<file path="src/rtl/sc_reg_deserializer_pkg.sv">
// Shared definitions for the serial-in, parallel-out receiver.
// Holds the FSM state encoding and the direction codes that are sampled
// together with the frame-start strobe.
// Optional feature macro used by the design: RegDESERIALIZER_PARITY_EN.
package sc_regdeserializer_pkg;

    // Receiver FSM states; PARITY is only reachable with RegDESERIALIZER_PARITY_EN.
    typedef enum logic [1:0] {
        IDLE   = 2'd0,
        SHIFT  = 2'd1,
        PARITY = 2'd2
    } sc_regdeserializer_state_e;

    // Direction codes carried on shiftselection when start is asserted.
    localparam logic [1:0] SHIFT_MSBFIRST = 2'b01;
    localparam logic [1:0] SHIFT_LSBFIRST = 2'b10;

    // True for the two legal direction codes; 00 and 11 are rejected.
    function automatic logic sel_is_valid(input logic [1:0] sel);
        return (sel == SHIFT_MSBFIRST) || (sel == SHIFT_LSBFIRST);
    endfunction

endpackage

</file>
<file path="src/rtl/sc_reg_deserializer_bit_counter.sv">
// Parameterised up-counter with synchronous clear and count enable.
// o_tc flags the enabled edge on which the count reaches TERMINAL, so the
// caller can act on the last bit in the same cycle it is sampled.
// Optional feature macro used by the design: RegDESERIALIZER_PARITY_EN
// (this block itself is feature independent).
module sc_bit_counter #(
    parameter int TERMINAL = 8,
    parameter int CW       = $clog2(TERMINAL + 1)
) (
    input  logic i_clk,
    input  logic i_rst_n,
    input  logic i_clr,
    input  logic i_en,
    output logic o_tc
);

    logic [CW-1:0] r_count;

    // Count enabled strobes; clear wins over enable.
    always_ff @(posedge i_clk or negedge i_rst_n) begin
        if (!i_rst_n) begin
            r_count <= '0;
        end else if (i_clr) begin
            r_count <= '0;
        end else if (i_en) begin
            r_count <= r_count + 1'b1;
        end
    end

    // Terminal count is reached on this edge when the current strobe is the last one.
    always_comb begin
        o_tc = i_en && !i_clr && (r_count == CW'(TERMINAL - 1));
    end

endmodule

</file>
<file path="src/rtl/sc_reg_deserializer.sv">
// Serial-in, parallel-out receiver for the parallel-load shift-register
// transmitter. Collects a framed bit stream (MSB-first or LSB-first) into a
// DATAWIDTH-bit word and offers it downstream with valid / active-low ack.
//
// Handshake: a word is offered while valid=1 and is consumed on any rising
// edge where valid=1 and ack_InLow=0; the data bus is stable while valid=1
// except when a new frame completes on the same edge as the ack.
//
// Optional feature macro: RegDESERIALIZER_PARITY_EN. When defined, an even
// parity bit follows the data bits and its check result is reported on
// parityerror; when undefined, parityerror is constant 0.
import sc_regdeserializer_pkg::*;

module sc_reg_deserializer #(
    parameter int RegDESERIALIZER_DATAWIDTH = 8
) (
    input  logic                                 SC_RegDESERIALIZER_CLOCK_50,
    input  logic                                 SC_RegDESERIALIZER_RESET_InLow,
    input  logic                                 SC_RegDESERIALIZER_start_InHigh,
    input  logic [1:0]                           SC_RegDESERIALIZER_shiftselection_In,
    input  logic                                 SC_RegDESERIALIZER_bitvalid_InHigh,
    input  logic                                 SC_RegDESERIALIZER_serial_In,
    input  logic                                 SC_RegDESERIALIZER_ack_InLow,
    output logic [RegDESERIALIZER_DATAWIDTH-1:0] SC_RegDESERIALIZER_data_OutBUS,
    output logic                                 SC_RegDESERIALIZER_valid_OutHigh,
    output logic                                 SC_RegDESERIALIZER_busy_OutHigh,
    output logic                                 SC_RegDESERIALIZER_overrun_OutHigh,
    output logic                                 SC_RegDESERIALIZER_parityerror_OutHigh
);

    localparam int W = RegDESERIALIZER_DATAWIDTH;

    sc_regdeserializer_state_e r_state;
    sc_regdeserializer_state_e w_state_next;

    logic [1:0]   r_dir;
    logic [W-1:0] r_shift;
    logic [W-1:0] r_data;
    logic         r_valid;
    logic         r_overrun;

    logic         w_sel_valid;
    logic         w_restart;
    logic         w_ack;
    logic         w_shift_bit;
    logic         w_tc;
    logic         w_complete;
    logic [W-1:0] w_shifted;
    logic [W-1:0] w_word;

    // Decode of the strobes that every block below depends on.
    always_comb begin
        w_sel_valid = sel_is_valid(SC_RegDESERIALIZER_shiftselection_In);
        w_restart   = SC_RegDESERIALIZER_start_InHigh && w_sel_valid;
        w_ack       = r_valid && !SC_RegDESERIALIZER_ack_InLow;
        // A data bit is taken only in SHIFT and never in a start cycle.
        w_shift_bit = (r_state == SHIFT) && SC_RegDESERIALIZER_bitvalid_InHigh &&
                      !SC_RegDESERIALIZER_start_InHigh;
        if (r_dir == SHIFT_MSBFIRST) begin
            w_shifted = {r_shift[W-2:0], SC_RegDESERIALIZER_serial_In};
        end else begin
            w_shifted = {SC_RegDESERIALIZER_serial_In, r_shift[W-1:1]};
        end
    end

    // Data-bit counter; a start strobe always rewinds it.
    sc_bit_counter #(
        .TERMINAL (W)
    ) u_bit_counter (
        .i_clk   (SC_RegDESERIALIZER_CLOCK_50),
        .i_rst_n (SC_RegDESERIALIZER_RESET_InLow),
        .i_clr   (SC_RegDESERIALIZER_start_InHigh),
        .i_en    (w_shift_bit),
        .o_tc    (w_tc)
    );

`ifdef RegDESERIALIZER_PARITY_EN
    logic w_perr_new;
    logic r_perr;

    // Frame ends on the parity strobe; the word is already complete in r_shift.
    always_comb begin
        w_complete = (r_state == PARITY) && SC_RegDESERIALIZER_bitvalid_InHigh &&
                     !SC_RegDESERIALIZER_start_InHigh;
        w_word     = r_shift;
        w_perr_new = (^r_shift) ^ SC_RegDESERIALIZER_serial_In;
    end
`else
    // Frame ends on the W-th data bit; the word includes that bit.
    always_comb begin
        w_complete = w_shift_bit && w_tc;
        w_word     = w_shifted;
    end
`endif

    // Next-state logic; a start in a busy state aborts the current frame.
    always_comb begin
        w_state_next = r_state;
        case (r_state)
            IDLE: begin
                if (w_restart) begin
                    w_state_next = SHIFT;
                end
            end
            SHIFT, PARITY: begin
                if (SC_RegDESERIALIZER_start_InHigh) begin
                    // An illegal direction on a restart drops the frame entirely.
                    w_state_next = w_sel_valid ? SHIFT : IDLE;
                end else if (w_shift_bit && w_tc) begin
`ifdef RegDESERIALIZER_PARITY_EN
                    w_state_next = PARITY;
`else
                    w_state_next = IDLE;
`endif
                end else if ((r_state == PARITY) && SC_RegDESERIALIZER_bitvalid_InHigh) begin
                    w_state_next = IDLE;
                end
            end
            default: w_state_next = IDLE;
        endcase
    end

    // FSM state register.
    always_ff @(posedge SC_RegDESERIALIZER_CLOCK_50 or negedge SC_RegDESERIALIZER_RESET_InLow) begin
        if (!SC_RegDESERIALIZER_RESET_InLow) begin
            r_state <= IDLE;
        end else begin
            r_state <= w_state_next;
        end
    end

    // Shift register and latched direction; cleared/re-latched on every legal start.
    always_ff @(posedge SC_RegDESERIALIZER_CLOCK_50 or negedge SC_RegDESERIALIZER_RESET_InLow) begin
        if (!SC_RegDESERIALIZER_RESET_InLow) begin
            r_shift <= '0;
            r_dir   <= SHIFT_MSBFIRST;
        end else if (w_restart) begin
            r_shift <= '0;
            r_dir   <= SC_RegDESERIALIZER_shiftselection_In;
        end else if (w_shift_bit) begin
            r_shift <= w_shifted;
        end
    end

    // Output buffer, valid and overrun: a finished word is kept only if the
    // buffer is empty or being acknowledged on the same edge.
    always_ff @(posedge SC_RegDESERIALIZER_CLOCK_50 or negedge SC_RegDESERIALIZER_RESET_InLow) begin
        if (!SC_RegDESERIALIZER_RESET_InLow) begin
            r_data    <= '0;
            r_valid   <= 1'b0;
            r_overrun <= 1'b0;
        end else if (w_complete) begin
            if (!r_valid || w_ack) begin
                r_data    <= w_word;
                r_valid   <= 1'b1;
                r_overrun <= 1'b0;
            end else begin
                r_overrun <= 1'b1;
            end
        end else if (w_ack) begin
            r_valid   <= 1'b0;
            r_overrun <= 1'b0;
        end
    end

`ifdef RegDESERIALIZER_PARITY_EN
    // Parity flag follows the held word; a dropped bad word still raises it.
    always_ff @(posedge SC_RegDESERIALIZER_CLOCK_50 or negedge SC_RegDESERIALIZER_RESET_InLow) begin
        if (!SC_RegDESERIALIZER_RESET_InLow) begin
            r_perr <= 1'b0;
        end else if (w_complete) begin
            if (!r_valid || w_ack) begin
                r_perr <= w_perr_new;
            end else begin
                r_perr <= r_perr | w_perr_new;
            end
        end else if (w_ack) begin
            r_perr <= 1'b0;
        end
    end

    // Drive the parity flag from its register.
    always_comb begin
        SC_RegDESERIALIZER_parityerror_OutHigh = r_perr;
    end
`else
    // Without parity there is nothing to report.
    always_comb begin
        SC_RegDESERIALIZER_parityerror_OutHigh = 1'b0;
    end
`endif

    // Remaining outputs straight from registers.
    always_comb begin
        SC_RegDESERIALIZER_data_OutBUS     = r_data;
        SC_RegDESERIALIZER_valid_OutHigh   = r_valid;
        SC_RegDESERIALIZER_overrun_OutHigh = r_overrun;
        SC_RegDESERIALIZER_busy_OutHigh    = (r_state != IDLE);
    end

endmodule

</file>
<file path="config.mk">
export PLATFORM = ihp-sg13g2
export DESIGN_NAME = sc_reg_deserializer
export DESIGN_NICKNAME = d
export VERILOG_FILES = /design/src/rtl/sc_reg_deserializer_pkg.sv /design/src/rtl/sc_reg_deserializer_bit_counter.sv /design/src/rtl/sc_reg_deserializer.sv
export SDC_FILE = /design/constraint.sdc
export NUM_CORES = 1
export LEC_CHECK = 0
export BUFFER_PORTS_ARGS = -buffer_cell sg13g2_buf_4
export CAP_MARGIN = 30
export CORE_MARGIN = 22
export CORE_UTILIZATION = 45
export DETAILED_ROUTE_END_ITERATION = 8
export PLACE_DENSITY = 0.69
export SYNTH_ARGS = -nofsm -noshare
export SYNTH_HDL_FRONTEND = slang
export SYNTH_HIERARCHICAL = 1
export SYNTH_SLANG_ARGS = --single-unit
</file>
<file path="constraint.sdc">
create_clock -name SC_RegDESERIALIZER_CLOCK_50 -period 1.4 [get_ports SC_RegDESERIALIZER_CLOCK_50]
set_input_delay 0.07 -clock SC_RegDESERIALIZER_CLOCK_50 [delete_from_list [all_inputs] [get_ports SC_RegDESERIALIZER_CLOCK_50]]
set_output_delay 0.07 -clock SC_RegDESERIALIZER_CLOCK_50 [all_outputs]
set_load 0.005 [all_outputs]
</file>
<file path="ihp-sg13g2_excerpts/config.mk">
# From ihp-sg13g2/config.mk (excerpt)
# The design's config.mk overrides what is set with ?=.
export DONT_USE_CELLS += \
sg13g2_lgcp_1 \
sg13g2_sighold \
sg13g2_slgcp_1 \
sg13g2_dfrbp_2
export IO_PLACER_V ?= Metal2
export IO_PLACER_H ?= Metal3
export CORE_MARGIN ?= 17.5
export PLACE_DENSITY ?= 0.65
export MIN_ROUTING_LAYER    ?= Metal2
export MAX_ROUTING_LAYER    ?= Metal5
</file>
<file path="ihp-sg13g2_excerpts/tech.lef">
# From ihp-sg13g2/lef/sg13g2_tech.lef (excerpt)
LAYER Metal2
  TYPE ROUTING ;
  DIRECTION VERTICAL ;
  PITCH 0.48 ;
  WIDTH 0.20 ;
END Metal2
LAYER Metal3
  TYPE ROUTING ;
  DIRECTION HORIZONTAL ;
  PITCH 0.42 ;
  WIDTH 0.20 ;
END Metal3
LAYER Metal4
  TYPE ROUTING ;
  DIRECTION VERTICAL ;
  PITCH 0.48 ;
  WIDTH 0.20 ;
END Metal4
LAYER Metal5
  TYPE ROUTING ;
  DIRECTION HORIZONTAL ;
  PITCH 0.42 ;
  WIDTH 0.20 ;
END Metal5
# From ihp-sg13g2/lef/sg13g2_stdcell.lef (excerpt)
SITE CoreSite
  CLASS CORE ;
  SIZE 0.48 BY 3.78 ;
END CoreSite
</file>
<file path="ihp-sg13g2_excerpts/setRC.tcl">
# From ihp-sg13g2/setRC.tcl (excerpt)
# kohm/um and pF/um, for estimates until the routed wires are extracted.
set_layer_rc -layer Metal2 -resistance 2.53519E-03 -capacitance 1.69121E-04
set_layer_rc -layer Metal3 -resistance 1.54329E-03 -capacitance 1.82832E-04
set_layer_rc -layer Metal4 -resistance 6.31424E-04 -capacitance 1.66454E-04
set_layer_rc -layer Metal5 -resistance 6.84051E-04 -capacitance 8.57431E-05
set_wire_rc -signal -resistance 2.07259E-03 -capacitance 1.73072E-04
set_wire_rc -clock -resistance 2.48603E-03 -capacitance 1.44812E-04
</file>
<file path="ihp-sg13g2_excerpts/cells.lib">
/* Excerpt of the cell library that the flow read, with its values unchanged. Cells: for some kinds
   of gate, the type with the most total area after synthesis (run 1). Some cells of the worst setup
   path after synthesis (run 1) are included. Delay tables are given for some arcs of that path. Of
   an arc's conditions, only those that set its delay on the path are kept. Everything else is left
   out. */
/* ihp-sg13g2/lib/sg13g2_stdcell_typ_1p20V_25C.lib */
library (sg13g2_stdcell_typ_1p20V_25C) {
  delay_model : table_lookup;
  capacitive_load_unit (1,pf);
  leakage_power_unit : "1pW";
  time_unit : "1ns";
  voltage_unit : "1V";
  nom_temperature : 25;
  nom_voltage : 1.2;
  operating_conditions (sg13g2_stdcell_typ_1p20V_25C) {
    process : 1;
    temperature : 25;
    voltage : 1.2;
  }
  lu_table_template (TIMING_DELAY_7x7ds1) {
    variable_1 : input_net_transition;
    variable_2 : total_output_net_capacitance;
  }
  cell (sg13g2_a221oi_1) {
    area : 14.5152;
    cell_leakage_power : 157.856;
    pin (Y) {
      direction : "output";
      function : "!((A1*A2)+(B1*B2)+C1)";
      max_capacitance : 0.3;
    }
    pin (A1) {
      direction : "input";
      capacitance : 0.00296655;
    }
    pin (A2) {
      direction : "input";
      capacitance : 0.00300247;
    }
    pin (B1) {
      direction : "input";
      capacitance : 0.00292453;
    }
    pin (B2) {
      direction : "input";
      capacitance : 0.00302059;
    }
    pin (C1) {
      direction : "input";
      capacitance : 0.0028559;
    }
  }
  cell (sg13g2_and2_1) {
    area : 9.072;
    cell_leakage_power : 137.61;
    pin (X) {
      direction : "output";
      function : "(A*B)";
      max_capacitance : 0.3;
    }
    pin (A) {
      direction : "input";
      capacitance : 0.00254256;
    }
    pin (B) {
      direction : "input";
      capacitance : 0.00253612;
    }
  }
  cell (sg13g2_dfrbpq_1) {
    area : 48.9888;
    cell_leakage_power : 510.516;
    pin (Q) {
      direction : "output";
      function : "IQ";
      max_capacitance : 0.3;
    }
    pin (CLK) {
      direction : "input";
      capacitance : 0.00276968;
    }
    pin (D) {
      direction : "input";
      capacitance : 0.00141962;
    }
    pin (RESET_B) {
      direction : "input";
      capacitance : 0.00508666;
    }
    ff (IQ,IQN) {
      clear : "RESET_B'";
      clocked_on : "CLK";
      next_state : "D";
    }
  }
  cell (sg13g2_mux2_1) {
    area : 18.144;
    cell_leakage_power : 246.339;
    pin (X) {
      direction : "output";
      function : "(!S*A0)+(S*A1)";
      max_capacitance : 0.3;
      timing () {
        related_pin : "S";
        timing_sense : negative_unate;
        timing_type : combinational;
        when : "(A0 * !A1)";
        cell_fall (TIMING_DELAY_7x7ds1) {
          index_1 ("0.0186, 0.0966, 0.174, 0.3294, 0.6408, 1.263, 2.5074");
          index_2 ("0.001, 0.0234, 0.039, 0.0648, 0.108, 0.18, 0.3");
          values ( \
            "0.138607, 0.204684, 0.240811, 0.299048, 0.395457, 0.555442, 0.821987", \
            "0.171992, 0.237997, 0.274246, 0.332492, 0.428918, 0.58914, 0.855724", \
            "0.193266, 0.259153, 0.295551, 0.353757, 0.450214, 0.610351, 0.876965", \
            "0.223782, 0.289763, 0.326061, 0.384371, 0.480781, 0.640974, 0.90745", \
            "0.268417, 0.334422, 0.370815, 0.429111, 0.525507, 0.685743, 0.952196", \
            "0.330238, 0.396961, 0.433315, 0.491585, 0.588106, 0.748273, 1.01484", \
            "0.412935, 0.481315, 0.517845, 0.576458, 0.672935, 0.833431, 1.0999" \
          );
        }
      }
    }
    pin (A0) {
      direction : "input";
      capacitance : 0.00278055;
    }
    pin (A1) {
      direction : "input";
      capacitance : 0.00288461;
    }
    pin (S) {
      direction : "input";
      capacitance : 0.00505031;
    }
  }
  cell (sg13g2_nand3b_1) {
    area : 12.7008;
    pin (Y) {
      direction : "output";
      function : "!(!A_N*B*C)";
      max_capacitance : 0.3;
      timing () {
        related_pin : "B";
        timing_sense : negative_unate;
        timing_type : combinational;
        cell_fall (TIMING_DELAY_7x7ds1) {
          index_1 ("0.0186, 0.0966, 0.174, 0.3294, 0.6408, 1.263, 2.5074");
          index_2 ("0.001, 0.0234, 0.039, 0.0648, 0.108, 0.18, 0.3");
          values ( \
            "0.0562315, 0.19242, 0.285745, 0.439816, 0.697499, 1.12695, 1.84265", \
            "0.0810279, 0.225939, 0.319727, 0.47418, 0.73225, 1.16213, 1.87851", \
            "0.0980159, 0.25704, 0.352557, 0.507577, 0.765987, 1.19567, 1.91296", \
            "0.121287, 0.31072, 0.413477, 0.572987, 0.832639, 1.26295, 1.97972", \
            "0.153734, 0.397579, 0.516569, 0.692803, 0.964421, 1.39853, 2.11516", \
            "0.200712, 0.527741, 0.677613, 0.888549, 1.195, 1.65775, 2.38904", \
            "0.271947, 0.712413, 0.913553, 1.18291, 1.56147, 2.09513, 2.89043" \
          );
        }
      }
    }
    pin (A_N) {
      direction : "input";
      capacitance : 0.00222256;
    }
    pin (B) {
      direction : "input";
      capacitance : 0.00297309;
    }
    pin (C) {
      direction : "input";
      capacitance : 0.00298984;
    }
  }
}
</file>
Cells and area after synthesis (run 1), for the excerpt's cell types

Cells by type:

| cell type                     | number | area of all instances (µm²) |
|---|---|---|
| dfrbpq_1                      | 25     | 1224.7 |
| mux2_1                        | 26     | 471.7 |
| a221oi_1                      | 8      | 116.1 |
| and2_1                        | 11     | 99.8 |
| nand3b_1                      | 2      | 25.4 |
| types not in the excerpt (17) | 39     | 342.9 |
| total                         | 111    | 2280.7 |

Slew, load and delay along the worst setup path after synthesis (run 1)

OpenSTA, ideal clock, no wires.

Path kind: register -> register
Clock arrival at the launching flip-flop: 0.0000 ns

Arcs:

| cell type | timing arc | edge in and out | input slew (ns) | output load (pF) | cell delay (ns) |
|---|---|---|---|---|---|
| dfrbpq_1  | CLK->Q     | rise->rise      | 0.0000          | 0.0104           | 0.1746 |
| nand3b_1  | B->Y       | rise->fall      | 0.0531          | 0.0083           | 0.1130 |
| buf_2     | A->X       | fall->fall      | 0.0976          | 0.0255           | 0.1312 |
| inv_1     | A->Y       | fall->rise      | 0.0529          | 0.0384           | 0.1458 |
| nand4_1   | D->Y       | rise->fall      | 0.1631          | 0.0083           | 0.1844 |
| nor3_2    | C->Y       | fall->rise      | 0.1329          | 0.0109           | 0.1239 |
| inv_1     | A->Y       | rise->fall      | 0.1189          | 0.0089           | 0.0726 |
| nor3_2    | A->Y       | fall->rise      | 0.0516          | 0.0408           | 0.2590 |
| mux2_1    | S->X       | rise->fall      | 0.2863          | 0.0014           | 0.2166 |

Data arrival time: 1.4212 ns
Required time: 1.2782 ns
Path slack: -0.1430 ns

==> flow_summary.json, run 1 <==
{
  "ctsHoldBuffers": 0,
  "drv_fanout": 0,
  "grt_antenna_before_repair": 0,
  "grt_pass1_vias": 923,
  "fin_total_pwr_w": 0.00157,
  "cp.arrival_ns": 1.36,
  "antenna_left": 0,
  "synth_cells": 111,
  "powerDensity_mw_per_mm2": 578,
  "drtIter0Drc": 52,
  "cp-start-kind": "flop",
  "rsz0062_at_grt": "no",
  "syn-cell-area_mm2": 0.00228,
  "drive_gt1_frac": 0.197,
  "synthesis.nets": 119,
  "antenna_cells": 0,
  "synth_seq_cells": 25,
  "setup_tns_ns": 0,
  "whs_ns": 0.0540,
  "gp_congestion": 0.509,
  "path_depth": 8,
  "setup_viol": 0,
  "fin_crit_sh": 0.917,
  "leakage_nw": 149,
  "cp.required_ns": 1.48,
  "cts_buffer_depth": 2,
  "die-height_um": 115,
  "crit_slowest_cell": "dfrbpq_1",
  "seq_area_frac_synth": 0.537,
  "max_freq_mhz": 779,
  "slew_violations": 0,
  "hp-class": "in2async",
  "path_max_fanout": 8,
  "seq_area_mm2": 0.00122,
  "r2r-start": "r_state[0]$_DFFE_PN0P_",
  "overflow": 0,
  "fin_skew_ns": 0.00401,
  "r2r_end": "SC_RegDESERIALIZER_data_OutBUS[1]$_DFFE_PN0P_",
  "cp_top_family": "simple AND/OR/NAND/NOR gates",
  "core_mm2": 0.00483,
  "area_delta_synth_final_pct": 19.4,
  "via_per_inst": 5.90,
  "setup.worst_path.start": "r_state[0]$_DFFE_PN0P_",
  "critical-path-max-stage-delay_ns": 0.21,
  "htreeDepth": 2,
  "multiInputGateArea_um2": 951,
  "drt_first_pass_iters": 4,
  "crit_path_end_kind": "flop",
  "worstSkewPairLatency_ns": 0.19,
  "portBuffers": 18,
  "grt_pass1_wl_mm": 5.76,
  "placed_area_mm2": 0.00260,
  "grt_use_total": 0.0413,
  "tightest_slew_ns": 0.232,
  "place_inst": 137,
  "slew_headroom": 0.907,
  "fillerInstances": 260,
  "yosysWarnings": 4,
  "boundaryPins": 20,
  "crit_chain": "nand3b_1 > inv_4 > nand4_1 > nor3_2 > inv_2 > nor3_2 > buf_8 > mux2_1",
  "reg2reg_slack_ns": 0.12,
  "dp.final_hpwl_mm": 2.84,
  "cts-buffers-inserted": 5,
  "design_area_mm2": 0.00272,
  "peakVddDrop_mv": 2.44,
  "crit_top_cell": "nor3_2",
  "status": "finished clean",
  "routed_wl_mm": 3.52,
  "cp_num_buf_inv": 3,
  "wl_per_cell_um": 23.9,
  "taps": 0,
  "drc": 0,
  "clk_pin_slew_worst_paths_ns": 0.05,
  "clockRootBuffer": "buf_4",
  "row_count": 18,
  "hold_violations": 0,
  "reg2reg_depth": 8,
  "cts_tree": "done",
  "via_count": 868,
  "start_util": 0.472,
  "stdcell_count": 147,
  "avgSynthCellArea_um2": 20.5,
  "drv_cap": 0,
  "criticalPathCategory": "reg2reg",
  "synth_cell_types": 22,
  "clock-sinks": 25,
  "grt_max_degree": 9,
  "endpoint": "SC_RegDESERIALIZER_data_OutBUS[1]$_DFFE_PN0P_",
  "die_x_um": 115,
  "die_area_mm2": 0.0133,
  "fin_nets": 154,
  "period_needed_ns": 1.28
}
-- layout make-up --
class                   count  area share
multi-input cells          69       0.349
tie cells                   1     0.00266
repair buffers             32       0.139
flip-flops and latches     25       0.450
inverters                  12      0.0266
clock buffers               5      0.0266
clock inverters             3     0.00600
-- cells by family after synthesis --
kind of cell           after synthesis  synth area share
AO/OA/AOI/OAI                       11            0.0660
XOR/XNOR                             4            0.0255
multiplexers                        26             0.207
AND/OR/NAND/NOR                     28             0.119
buffers and inverters               16            0.0430
other                                1           0.00318
flip-flops                          25             0.537
-- routing by layer --
layer	track usage	vias up	share of wire	wire length (um)
Metal5	0	-	0	0
Metal4	0	0	0.0020	7
Metal3	0.0665	4	0.48	1700
Metal2	0.103	389	0.51	1810
Metal1	-	475	-	-
-- metrics by stage --
stage / util / worst slack [ns]
2_1_floorplan: - / -0.0123
3_3_place_gp: 0.539 / 0.118
3_5_place_dp: 0.539 / 0.0640
4_1_cts: 0.557 / 0.0369
5_1_grt: 0.563 / 0.00593
6_report: 0.563 / 0.116
-- how the worst min path moves through the flow --
stage	startpoint	end	slack (ns)	depth (start not counted)
finish	SC_RegDESERIALIZER_RESET_InLow	r_dir[0]$_DFFE_PN1P_	0.05	1
global route	SC_RegDESERIALIZER_RESET_InLow	r_dir[0]$_DFFE_PN1P_	0.04	1
floorplan	SC_RegDESERIALIZER_start_InHigh	u_bit_counter/r_count[0]$_DFFE_PN0P_	0.13	1
CTS	SC_RegDESERIALIZER_RESET_InLow	r_dir[0]$_DFFE_PN1P_	0.05	1
global placement	SC_RegDESERIALIZER_RESET_InLow	r_dir[0]$_DFFE_PN1P_	0.25	1
detailed placement	SC_RegDESERIALIZER_RESET_InLow	r_dir[0]$_DFFE_PN1P_	0.25	1
-- cells in the mapped netlist, drive strengths merged --
library cell	count	share of area
mux2	26	0.21
dfrbpq	25	0.54
inv	12	0.029
and2	11	0.044
a221oi	8	0.051
buf	4	0.014
nor2	4	0.014
nor3	4	0.022
xor2	3	0.019
a21o	2	0.011
nand2	2	0.0064
nand3b	2	0.011
nor2b	2	0.0080
a21oi	1	0.0040
nand2b	1	0.0040
nand3	1	0.0040
nand4	1	0.0048
tielo	1	0.0032
xnor2	1	0.0064
-- cells in the final DEF, fill, tap and decap left out --
cell type   n
a221oi_1    8
nor2_1      3
nand2b_1    1
xnor2_1     1
buf_4      23
nor3_1      2
nand2_1     2
mux2_1     26
buf_8       1
dfrbpq_1   25
nor2_2      1
a21o_1      2
nand3b_1    2
buf_1      13
nor2b_1     2
nand3_1     1
tielo       1
a21oi_1     1
nor3_2      2
xor2_1      3
and2_1     11
inv_1      13
inv_2       1
inv_4       1
nand4_1     1
-- sequential cells by signal, indices dropped and copies added, names as in the netlist --
name,count
SC_RegDESERIALIZER_data_OutBUS,8
u_bit_counter/r_count,4
SC_RegDESERIALIZER_overrun_OutHigh,1
SC_RegDESERIALIZER_valid_OutHigh,1
r_dir,2
r_state,1
r_shift,8
-- where the power goes --
group,switching [W],internal [W]
registers,0.0000229,0.00103
clock network,0.000155,0.000138
logic,0.0000963,0.000130
-- worst reg2reg max path, stage by stage (launching register included) --
cell,delay [ns]
dfrbpq_1,0.21
nand3b_1,0.16
inv_4,0.06
nand4_1,0.14
nor3_2,0.18
inv_2,0.06
nor3_2,0.10
buf_8,0.11
mux2_1,0.16
-- timing repair --
item | 4_1_cts | 5_1_grt
setup buffers | 0 | 2
resized for setup | 0 | 3
endpoints found under the setup margin | 0 | 8
(Power assumes the default switching activity.)
==> inputs of run 2 (changes only) <==
--- a/config.mk
+++ b/config.mk
@@ -12,2 +12,3 @@
 export DETAILED_ROUTE_END_ITERATION = 8
+export GPL_ROUTABILITY_DRIVEN = 1
 export PLACE_DENSITY = 0.69
--- a/constraint.sdc
+++ b/constraint.sdc
@@ -3,2 +3,2 @@
 set_output_delay 0.07 -clock SC_RegDESERIALIZER_CLOCK_50 [all_outputs]
-set_load 0.005 [all_outputs]
+set_load 0.05 [all_outputs]
==> run 2 against run 1 <==
  * Maximum frequency rose by 0.80%
  * First-iteration DRC count down 3.8%
  * Via count shrank 2.6%
  * Sequential share of layout area rose by 0.22 points
  * Register-to-register slack is essentially flat
  * Sequential power about the same
  * Final cell count did not move
  * Flip-flop and latch count did not move
  * Largest power group unchanged
==> flow_summary.json, run 2 (synthesis gave the netlist of run 1 again) <==
{
  "status": "finished clean",
  "p_seq_frac": 0.661,
  "critical-path-max-stage-delay_ns": 0.20,
  "grt_pass1_vias": 929,
  "cts_buffer_depth": 2,
  "period_needed_ns": 1.27,
  "crit_chain": "nand3b_1 > inv_4 > nand4_1 > nor3_2 > inv_1 > nor3_2 > buf_4 > mux2_1",
  "die_area_mm2": 0.0133,
  "setup_viol": 0,
  "grt_use_total": 0.0431,
  "place_ws_ns": 0.0611,
  "worstSkewPairLatency_ns": 0.20,
  "cts-buffers-inserted": 5,
  "whs_ns": 0.0556,
  "via_count": 845,
  "drt_first_pass_iters": 4,
  "antenna_left": 0,
  "gp_congestion": 0.505,
  "metal4_length_um": 32,
  "crit_top_cell": "nor3_2",
  "grtUsagemetal3": 0.0699,
  "path_max_fanout": 8,
  "cp_num_buf_inv": 3,
  "grt_max_degree": 9,
  "leakage_nw": 148,
  "crit_path_end_kind": "flop",
  "taps": 0,
  "crit_slowest_cell": "dfrbpq_2",
  "p_sw_w": 0.000291,
  "layout_commonest_cell": "mux2_1",
  "final_cell_mix": "mux2_1 (26), dfrbpq_1 (24), buf_4 (24)",
  "drv_cap": 0,
  "rsz0062_at_grt": "no",
  "slew_violations": 0,
  "antenna_cells": 0,
  "die-height_um": 115,
  "boundaryPins": 20,
  "row_count": 18,
  "place_inst": 137,
  "dr_wl_metal3_mm": 1.65,
  "drv_fanout": 0,
  "die_x_um": 115,
  "cp-start-kind": "flop",
  "stdcell_count": 147,
  "top_usage_layer": "Metal2",
  "fin_skew_ns": 0.00432,
  "fin_nets": 154,
  "clk_pin_slew_worst_paths_ns": 0.05,
  "routed_wl_mm": 3.63,
  "cp.arrival_ns": 1.35,
  "hp-class": "in2async",
  "placed_area_mm2": 0.00261,
  "slew_headroom": 0.906,
  "p_int_w": 0.00130,
  "cp.required_ns": 1.48,
  "htreeDepth": 2,
  "power_frac_clock": 0.188,
  "design_area_mm2": 0.00271,
  "area_delta_synth_final_pct": 19.0,
  "core_mm2": 0.00483,
  "via_per_inst": 5.75,
  "start_util": 0.472,
  "cp_top_family": "simple AND/OR/NAND/NOR gates",
  "criticalPathCategory": "reg2reg",
  "tightest_slew_ns": 0.235,
  "overflow": 0,
  "hold_violations": 0,
  "drc": 0,
  "clock-sinks": 25,
  "cts_tree": "done",
  "grt_pass1_wl_mm": 5.93,
  "portBuffers": 18,
  "fin_crit_sh": 0.910,
  "setup_slack_ns": 0.127,
  "peakVddDrop_mv": 5.20,
  "drtIter0Drc": 50,
  "clockRootBuffer": "buf_4",
  "wl_per_cell_um": 24.7,
  "sw_frac_of_total": 0.183,
  "grt_antenna_before_repair": 0,
  "powerDensity_mw_per_mm2": 587,
  "drive_gt1_frac": 0.197,
  "pwr-share-comb": 0.151,
  "fin_util": 0.562,
  "metal2Wirelength_mm": 1.95,
  "dp.final_hpwl_mm": 2.89,
  "grt_util_metal2": 0.107,
  "globalRoutemetal4Util": 0,
  "max_freq_mhz": 785
}
run 2: path summary, 6_finish.rpt:
path | startpoint | endpoint | slack [ns] | cells after the start
setup / recovery | r_state[0]$_DFFE_PN0P_ | SC_RegDESERIALIZER_data_OutBUS[1]$_DFFE_PN0P_ | 0.13 | 8
hold / removal | SC_RegDESERIALIZER_RESET_InLow | r_dir[0]$_DFFE_PN1P_ | 0.06 | 1
setup reg to reg | r_state[0]$_DFFE_PN0P_ | SC_RegDESERIALIZER_data_OutBUS[1]$_DFFE_PN0P_ | 0.13 | 8
hold reg to reg | SC_RegDESERIALIZER_overrun_OutHigh$_DFFE_PN0P_ | SC_RegDESERIALIZER_overrun_OutHigh$_DFFE_PN0P_ | 0.31 | 2
max in group asynchronous | SC_RegDESERIALIZER_RESET_InLow | r_dir[1]$_DFFE_PN0P_ | 1.05 | 2
min in group SC_RegDESERIALIZER_CLOCK_50 | SC_RegDESERIALIZER_ack_InLow | SC_RegDESERIALIZER_overrun_OutHigh$_DFFE_PN0P_ | 0.07 | 3
run 2: cell type report:
cell class,instances,area [um^2]
fillers,258,2120
flip-flops and latches,25,1230
multi-input cells,69,951
repair buffers,32,370
clock buffers,5,72.6
inverters,12,70.8
clock inverters,3,16.3
tie cells,1,7.26
run 2: layer usage:
metal	share of wire	vias to the layer above
Metal5	0	-
Metal4	0.0088	0
Metal3	0.45	6
Metal2	0.54	363
Metal1	-	476
run 2: power groups by stage:
| stage | clock network, W | registers [W] | logic, W |
|---|---|---|---|
| 6_report | 0.000299 | 0.00105 | 0.000240 |
| 5_1_grt | 0.000339 | 0.00106 | 0.000259 |
| 4_1_cts | 0.000308 | 0.00105 | 0.000239 |
| 3_5_place_dp | 0 | 0.00107 | 0.000238 |
| 3_3_place_gp | 0 | 0.00107 | 0.000230 |
| 2_1_floorplan | 0 | 0.00107 | 0.000174 |
run 2: stage by stage:
stage	setup TNS (ns)	total power [W]
floorplan	-0.861	0.00124
global placement	0	0.00130
detailed placement	0	0.00130
CTS	0	0.00160
global route	0	0.00166
finish	0	0.00159
run 2: timing repair:
item / CTS / global route
resized for setup: 0 / 1
hold buffers: 0 / 0
setup endpoints to repair: 0 / 8
setup buffers: 0 / 2
==> inputs of run 3 (changes only) <==
CELL_PAD_IN_SITES_DETAIL_PLACEMENT = 1   (was unset)
CELL_PAD_IN_SITES_GLOBAL_PLACEMENT = 1   (was unset)
CORE_UTILIZATION = 43   (was 45)
CTS_BUF_LIST = sg13g2_buf_2 sg13g2_buf_4 sg13g2_buf_8   (was unset)
PLACE_DENSITY = unset   (was 0.69)
PLACE_DENSITY_LB_ADDON = 0.1   (was unset)
==> run 3 against run 2 <==
  * Combinational power about the same
  * Setup slack worse by 0.044 ns
  * Register-to-register slack lost 0.04 ns
  * Worst hold slack improved by 0.0056 ns
  * Final cell count up 0.68%
  * Total power is essentially flat
  * Via count increased by 3.8%
  * Utilization decreased by 3.9 points
  * Clock-buffer cell count unchanged
  * Critical path depth is the same
  * Global-route usage is 0.058 points lower
  * Critical path type unchanged
  * Critical endpoint is now SC_RegDESERIALIZER_data_OutBUS[3]$_DFFE_PN0P_
==> flow_summary.json, run 3 (synthesis gave the netlist of run 1 again) <==
{
  "layout_commonest_cell": "mux2_1",
  "final_cell_mix": "mux2_1 (26), dfrbpq_1 (24), buf_4 (24)",
  "overflow": 0,
  "dp.final_hpwl_mm": 3.16,
  "globalRoutemetal4Util": 0,
  "cts-buffers-inserted": 5,
  "powerDensity_mw_per_mm2": 585,
  "die_x_um": 117,
  "drv_fanout": 0,
  "taps": 0,
  "gp_congestion": 0.513,
  "slew_violations": 0,
  "status": "finished clean",
  "cp.arrival_ns": 1.40,
  "die_area_mm2": 0.0136,
  "max_freq_mhz": 759,
  "grt_pass1_vias": 986,
  "core_mm2": 0.00521,
  "die-height_um": 117,
  "grtUsagemetal3": 0.0636,
  "portBuffers": 18,
  "crit_chain": "nand3b_1 > inv_4 > nand4_1 > nor3_2 > inv_1 > nor3_2 > buf_4 > mux2_1",
  "drv_cap": 0,
  "critical-path-max-stage-delay_ns": 0.20,
  "r2r-start": "r_state[0]$_DFFE_PN0P_",
  "antenna_left": 0,
  "wl_per_cell_um": 26.2,
  "cp.required_ns": 1.48,
  "leakage_nw": 155,
  "peakVddDrop_mv": 5.89,
  "fin_skew_ns": 0.00397,
  "hold_violations": 0,
  "crit_slowest_cell": "dfrbpq_2",
  "crit_path_end_kind": "flop",
  "boundaryPins": 20,
  "clockRootBuffer": "buf_4",
  "worstSkewPairLatency_ns": 0.20,
  "grt_antenna_before_repair": 0,
  "period_needed_ns": 1.32,
  "start_util": 0.438,
  "setup_slack_ns": 0.0824,
  "routed_wl_mm": 3.88,
  "whs_ns": 0.0612,
  "crit_top_cell": "nor3_2",
  "fin_crit_sh": 0.941,
  "grt_max_degree": 9,
  "place_ws_ns": 0.0458,
  "cts_tree": "done",
  "grt_use_total": 0.0425,
  "row_count": 19,
  "clk_pin_slew_worst_paths_ns": 0.05,
  "grt_pass1_wl_mm": 6.39,
  "path_max_fanout": 8,
  "cp-start-kind": "flop",
  "slew_headroom": 0.911,
  "hp-class": "in2async",
  "reg2reg_slack_ns": 0.08,
  "htreeDepth": 2,
  "r2r_end": "SC_RegDESERIALIZER_data_OutBUS[3]$_DFFE_PN0P_",
  "criticalPathCategory": "reg2reg",
  "area_delta_synth_final_pct": 19.3,
  "setup_viol": 0,
  "cts_buffer_depth": 2,
  "clock-sinks": 25,
  "drt_first_pass_iters": 4,
  "tightest_slew_ns": 0.224,
  "setup_tns_ns": 0,
  "via_count": 877,
  "top_usage_layer": "Metal2",
  "antenna_cells": 0,
  "reg2reg_depth": 8,
  "via_per_inst": 5.93,
  "drtIter0Drc": 21,
  "drc": 0,
  "grt_util_metal2": 0.113,
  "fin_nets": 155,
  "drive_gt1_frac": 0.196,
  "fin_util": 0.523
}
[run 3: changes by cell type in the layout (fill, tap and decap cells not counted)]
cell,change
buf_1,+1
[run 3: area by class of cell]
| cell class | count | area (um^2) |
|---|---|---|
| clock buffer | 5 | 72.6 |
| clock inverter | 3 | 16.3 |
| fill | 346 | 2480 |
| inverter | 12 | 70.8 |
| multi-input combinational | 69 | 951 |
| sequential | 25 | 1230 |
| tie | 1 | 7.26 |
| timing repair buffer | 33 | 377 |
[run 3: worst max-delay path by stage]
stage / endpoint / slack (ns) / start / cells past startpoint
after floorplan: SC_RegDESERIALIZER_data_OutBUS[0]$_DFFE_PN0P_ / -0.11 / r_state[0]$_DFFE_PN0P_ / 8
after global placement: SC_RegDESERIALIZER_data_OutBUS[4]$_DFFE_PN0P_ / 0.09 / r_state[0]$_DFFE_PN0P_ / 8
after detailed placement: SC_RegDESERIALIZER_data_OutBUS[6]$_DFFE_PN0P_ / 0.05 / r_state[0]$_DFFE_PN0P_ / 8
after CTS: SC_RegDESERIALIZER_data_OutBUS[3]$_DFFE_PN0P_ / 0.03 / r_state[0]$_DFFE_PN0P_ / 8
after global routing: SC_RegDESERIALIZER_data_OutBUS[6]$_DFFE_PN0P_ / -0.04 / r_state[0]$_DFFE_PN0P_ / 8
final: SC_RegDESERIALIZER_data_OutBUS[3]$_DFFE_PN0P_ / 0.08 / r_state[0]$_DFFE_PN0P_ / 8
[run 3: layer usage]
metal	vias up	wire length (um)
Metal1	478	-
Metal3	4	1670
Metal5	-	0
Metal4	0	12
Metal2	395	2200
[run 3: power by group]
group / switching (W) / total [W] / internal (W)
sequential: 0.0000233 / 0.00105 / 0.00103
clock: 0.000161 / 0.000300 / 0.000139
combinational: 0.000107 / 0.000238 / 0.000131
total: 0.000291 / 0.00159 / 0.00130
[run 3: repair_timing]
item                                    in CTS  in global routing
endpoints found under the setup margin       0                  8
hold buffers                                 0                  0
setup buffers                                0                  3
resized for setup                            0                  1
[run 3: metrics by stage]
stage / area (um^2) / std cells / total power (W)
2_1_floorplan: 2290 / 111 / 0.00124
3_3_place_gp: 2610 / 137 / 0.00130
3_5_place_dp: 2610 / 137 / 0.00131
4_1_cts: 2690 / 145 / 0.00161
5_1_grt: 2720 / 148 / 0.00166
6_report: 2720 / 148 / 0.00159
[run 3: critical path, delay by kind of cell, from the launching register on]
kind / cells / cell delay, ns
DFF: 1 / 0.20
buffers and inverters: 3 / 0.29
muxes: 1 / 0.16
and+or+nand+nor: 4 / 0.54
